$ cat config.mk
export PLATFORM = ihp-sg13g2
export DESIGN_NAME = demux_scan_n_v
export DESIGN_NICKNAME = d
export VERILOG_FILES = /design/src/rtl/demux_scan_n_v.sv
export SDC_FILE = /design/constraint.sdc
export NUM_CORES = 1
export LEC_CHECK = 0
export BUFFER_PORTS_ARGS = -buffer_cell sg13g2_buf_2
export CAP_MARGIN = 20
export CORE_AREA = 24 24 94 97
export DETAILED_ROUTE_END_ITERATION = 12
export DIE_AREA = 0 0 118 121
export PLACE_DENSITY = 0.87
export SYNTH_ARGS = -nofsm -noshare
export SYNTH_HDL_FRONTEND = slang
export SYNTH_SLANG_ARGS = --single-unit
$ cat constraint.sdc
create_clock -name i_clk -period 1.2 [get_ports i_clk]
set_input_delay 0.12 -clock i_clk [delete_from_list [all_inputs] [get_ports i_clk]]
set_output_delay 0.12 -clock i_clk [all_outputs]
set_load 0.02 [all_outputs]
$ cat src/rtl/demux_scan_n_v.sv
// demux_scan_n_v: registered 1-of-N active-low decoder/demux with three-input chip select and auto-scan.
// Optional build macro DEMUX_SCAN_BLANK_EN inserts one blank cycle ahead of every scan advance.
module demux_scan_n_v #(
   parameter int SEL_W = 4,
   parameter int N_OUT = 10,
   parameter int DWELL = 4
) (
   input  logic             i_clk,
   input  logic             i_rst_n,
   input  logic [SEL_W-1:0] i_sel,
   input  logic             i_cs,
   input  logic             i_n_cs_0,
   input  logic             i_n_cs_1,
   input  logic             i_mode,
   input  logic             i_load,
   output logic [N_OUT-1:0] o_y,
   output logic [SEL_W-1:0] o_idx,
   output logic             o_wrap
);

   localparam int               CNT_W    = (DWELL > 1) ? $clog2(DWELL) : 1;
   localparam logic [CNT_W-1:0] CNT_LAST = CNT_W'(DWELL - 1);
   localparam logic [SEL_W-1:0] IDX_LAST = SEL_W'(N_OUT - 1);

   typedef enum logic [1:0] {ST_OFF, ST_DIRECT, ST_SCAN} state_t;

   state_t           r_state, w_state_nxt;
   logic [SEL_W-1:0] r_idx, w_idx_nxt;
   logic [CNT_W-1:0] r_cnt, w_cnt_nxt, w_cnt_cur;
   logic [N_OUT-1:0] r_y, w_y_nxt;
   logic [SEL_W-1:0] r_oidx, w_oidx_nxt;
   logic             r_wrap, w_wrap_nxt;
   logic             w_en, w_sel_ok, w_at_last, w_adv;
   logic [SEL_W-1:0] w_sel_clip, w_idx_inc;
`ifdef DEMUX_SCAN_BLANK_EN
   logic             r_blank, w_blank_nxt;
`endif

   // Codes with no matching output leave every line high, like the 7442 on invalid BCD.
   function automatic logic [N_OUT-1:0] f_decode(input logic [SEL_W-1:0] idx);
      logic [N_OUT-1:0] y;
      y = '1;
      for (int k = 0; k < N_OUT; k++) begin
         if (idx == SEL_W'(k)) y[k] = 1'b0;
      end
      return y;
   endfunction

   assign w_en       = i_cs & ~i_n_cs_0 & ~i_n_cs_1;
   assign w_sel_ok   = ({1'b0, i_sel} < (SEL_W + 1)'(N_OUT));
   assign w_sel_clip = w_sel_ok ? i_sel : '0;
   assign w_at_last  = (r_idx == IDX_LAST);
   assign w_idx_inc  = w_at_last ? '0 : r_idx + 1'b1;
   // Dwell always restarts when scan is entered straight from direct decode.
   assign w_cnt_cur  = (r_state == ST_DIRECT) ? '0 : r_cnt;

   always_comb begin
      if (!w_en)        w_state_nxt = ST_OFF;
      else if (!i_mode) w_state_nxt = ST_DIRECT;
      else              w_state_nxt = ST_SCAN;
   end

   always_comb begin
      // NOTE: every signal written here gets a default first, so no path can infer a latch.
      w_idx_nxt  = r_idx;
      w_cnt_nxt  = r_cnt;
      w_y_nxt    = '1;
      w_oidx_nxt = r_oidx;
      w_wrap_nxt = 1'b0;
      w_adv      = 1'b0;
`ifdef DEMUX_SCAN_BLANK_EN
      w_blank_nxt = 1'b0;
`endif
      case (w_state_nxt)
         ST_OFF: begin
            w_y_nxt = '1;
         end
         ST_DIRECT: begin
            w_idx_nxt  = w_sel_clip;
            w_cnt_nxt  = '0;
            w_y_nxt    = f_decode(i_sel);
            w_oidx_nxt = i_sel;
         end
         default: begin
            if (i_load) begin
               w_idx_nxt  = w_sel_clip;
               w_cnt_nxt  = '0;
               w_y_nxt    = f_decode(w_sel_clip);
               w_oidx_nxt = w_sel_clip;
`ifdef DEMUX_SCAN_BLANK_EN
            end else if (r_blank) begin
               w_adv = 1'b1;
            end else if (w_cnt_cur == CNT_LAST) begin
               w_blank_nxt = 1'b1;
               w_cnt_nxt   = w_cnt_cur;
               w_oidx_nxt  = r_idx;
`else
            end else if (w_cnt_cur == CNT_LAST) begin
               w_adv = 1'b1;
`endif
            end else begin
               w_cnt_nxt  = w_cnt_cur + 1'b1;
               w_y_nxt    = f_decode(r_idx);
               w_oidx_nxt = r_idx;
            end
         end
      endcase
      if (w_adv) begin
         w_idx_nxt  = w_idx_inc;
         w_cnt_nxt  = '0;
         w_y_nxt    = f_decode(w_idx_inc);
         w_oidx_nxt = w_idx_inc;
         w_wrap_nxt = w_at_last;
      end
   end

   // NOTE: sequential state uses non-blocking assignments so every register samples pre-edge values.
   always_ff @(posedge i_clk or negedge i_rst_n) begin
      if (!i_rst_n) begin
         r_state <= ST_OFF;
         r_idx   <= '0;
         r_cnt   <= '0;
         r_y     <= '1;
         r_oidx  <= '0;
         r_wrap  <= 1'b0;
`ifdef DEMUX_SCAN_BLANK_EN
         r_blank <= 1'b0;
`endif
      end else begin
         r_state <= w_state_nxt;
         r_idx   <= w_idx_nxt;
         r_cnt   <= w_cnt_nxt;
         r_y     <= w_y_nxt;
         r_oidx  <= w_oidx_nxt;
         r_wrap  <= w_wrap_nxt;
`ifdef DEMUX_SCAN_BLANK_EN
         r_blank <= w_blank_nxt;
`endif
      end
   end

   assign o_y    = r_y;
   assign o_idx  = r_oidx;
   assign o_wrap = r_wrap;

endmodule
==> flow_summary.toml <==
[run_status]
outcome = "completed"

[floorplan]
coreArea_um2 = 4736
ios = 26
start_util_pct = 54.98
num_rows = 18
die_y_um = 121
die_w_um = 118
nWellTaps = 0
dieArea_um2 = 14280

[layout]
n_fill_cell = 247
final_nets = 234
drive_gt1_share_pct = 19.37
multi_input_area_um2 = 1292
fin_area_um2 = 2974
num_antenna_cells = 0
syn2layout_area_growth_pct = 14.22
regArea_um2 = 1127

[grt]
track_usage_pct = 5.544
grt_pass1_vias = 1371
overflow = 0
grt_pass1_wl_um = 8791
grt_max_degree = 9
antenna_found_initial = 0

[timing]
report.final.slew_viol_count = 0
fin_crit_sh_pct = 92.33
drv_fanout = 0
finalSetupViolations = 0
worst_pin_slew_ns = 0.3024
fin_skew_ns = 0.004249
finalHoldViolCount = 0
maxSlewHeadroom_pct = 87.94
setup_tns_ns = 0
post-route-min-period_ns = 1.108
fmax_mhz = 902.6
rsz0062_at_grt = "no"

[flow_run]
drv_cap = 0

[synth]
syn-cell-area_um2 = 2604
synth_nets = 189
yosys-top-cells-count = "dfrbpq_1, inv_1, nand2_1, o21ai_1"
synthFlopType = "dfrbpq_1"
syn_area_per_cell_um2 = 14.63
yosysTopAreaCellShare_pct = 43.28
yosysMostFrequentCell = "dfrbpq_1"
synthCells = 178
ys_types = 36
synth_seq_cells = 23
yosys_warnings = 1
synth_area_leaders = "dfrbpq_1, o21ai_1, nand2_1"
yosys.area.top_type = "dfrbpq_1"
seq_area_frac_synth_pct = 43.28

[clock_network]
cts_tree = "built"
clk_pin_slew_ns = 0.04
clk_latency_ns = 0.19
clkSinkCount = 23
cts_max_level = 2
cts_buffer_depth = 2
cts_root_buffer = "buf_4"
cts_buffers = 5

[setup_path]
cp-start-kind = "register"
worstPathArrival_ns = 1.16
crit_required_ns = 1.25
worstSetupEndpointType = "register"
crit_type = "reg -> reg"
worstPathMaxFanout = 5

[power_and_ir_drop]
leakage_nw = 125.0
peakVddDrop_uv = 3983
p_per_area_nw_per_um2 = 613.9
power.total_mw = 1.826

[min_path]
hold_class = "in -> reg"

[route]
wirelength_um = 5524
ant_nets = 0
drc = 0
dr.pass1.iters = 4
first_iter_violations = 129
vias = 1449
wire_per_inst_um = 24.88
viasPerCell = 6.527

[placement]
dpl_cell_area_um2 = 2879
gp_congestion = 0.5122
portBuffers = 25
place_hpwl_um = 4347
==> final timing paths <==
path                          start    endpoint  slack [ns]  cells after the start
setup / recovery           r_cnt[0]      o_y[1]        0.09                      6
hold / removal               i_mode  r_state[1]        0.15                      2
setup reg to reg           r_cnt[0]      o_y[1]        0.09                      6
hold reg to reg            o_idx[1]    o_idx[1]        0.30                      2
max in group asynchronous   i_rst_n      o_wrap        0.74                      2
min in group asynchronous   i_rst_n  r_state[1]        0.17                      1
==> sequential cells by signal, indices dropped and copies added, names as in the netlist <==
| signal | flops |
|---|---|
| o_wrap | 1 |
| r_idx | 4 |
| r_state | 2 |
| r_cnt | 2 |
| o_y | 10 |
| o_idx | 4 |
==> critical path: stages, from the launching register on <==
cell,delay (ns)
dfrbpq_1,0.24
nand2_2,0.13
nor2_2,0.13
buf_1,0.11
xnor2_1,0.08
or4_1,0.18
o21ai_1,0.10
==> cell type report <==
cell class                 instances  share of cell area [%]
clock inverter                     1                  0.1830
timing repair buffer              46                   12.93
multi-input combinational        130                   43.44
inverter                          17                   3.112
clock buffer                       5                   2.441
sequential                        23                   37.89
==> cell usage in the layout (no fill, tap or decap), types with 3 or more instances in the layout <==
cell	Yosys	layout
a21oi_1	11	11
a22oi_1	9	9
nand3_1	4	4
dfrbpq_1	23	23
inv_1	17	18
a221oi_1	3	3
nor2b_1	7	7
nor2_1	10	10
or2_1	4	4
buf_4	2	5
o21ai_1	17	17
nand2b_1	9	9
mux2_1	4	4
nor3_1	11	11
buf_2	2	28
buf_1	3	18
a21o_1	3	3
nand2_1	17	17
==> through the flow <==
stage / hold WS [ns] / cells / worst slack (ns) / utilization (%)
finish: 0.1498 / 222 / 0.09205 / 62.80
global route: 0.1474 / 222 / 0.02562 / 62.80
CTS: 0.1383 / 220 / 0.08571 / 62.45
detailed placement: 0.2871 / 214 / 0.05577 / 60.80
global placement: 0.2859 / 214 / 0.1016 / 60.80
floorplan: 0.1864 / 178 / 0.2361 / -
==> where the power goes <==
group	total (mW)	internal (mW)	switching (mW)
Clock	0.314	0.156	0.158
Sequential	1.16	1.13	0.0359
Combinational	0.351	0.141	0.211
==> per-layer routing <==
layer   track usage, %  up-vias  wire (µm)
Metal5               0        -          0
Metal4          0.1016        0        558
Metal3           8.790       91       2509
Metal2           13.98      639       2456
Metal1               -      719          -
==> repair_timing <==
action	CTS	global route
setup endpoints to repair	0	3
setup buffers	0	2
resized for setup	0	1
hold buffers	0	0
==> logic make-up after synthesis <==
group | share of synthesized area (%)
buffers and inverters | 7.109
xor gates and xnor gates | 1.115
and+or+nand+nor | 29.06
AOI/OAI and AO/OA | 16.64
DFF | 43.28
muxes | 2.788
(Power assumes the default switching activity.)
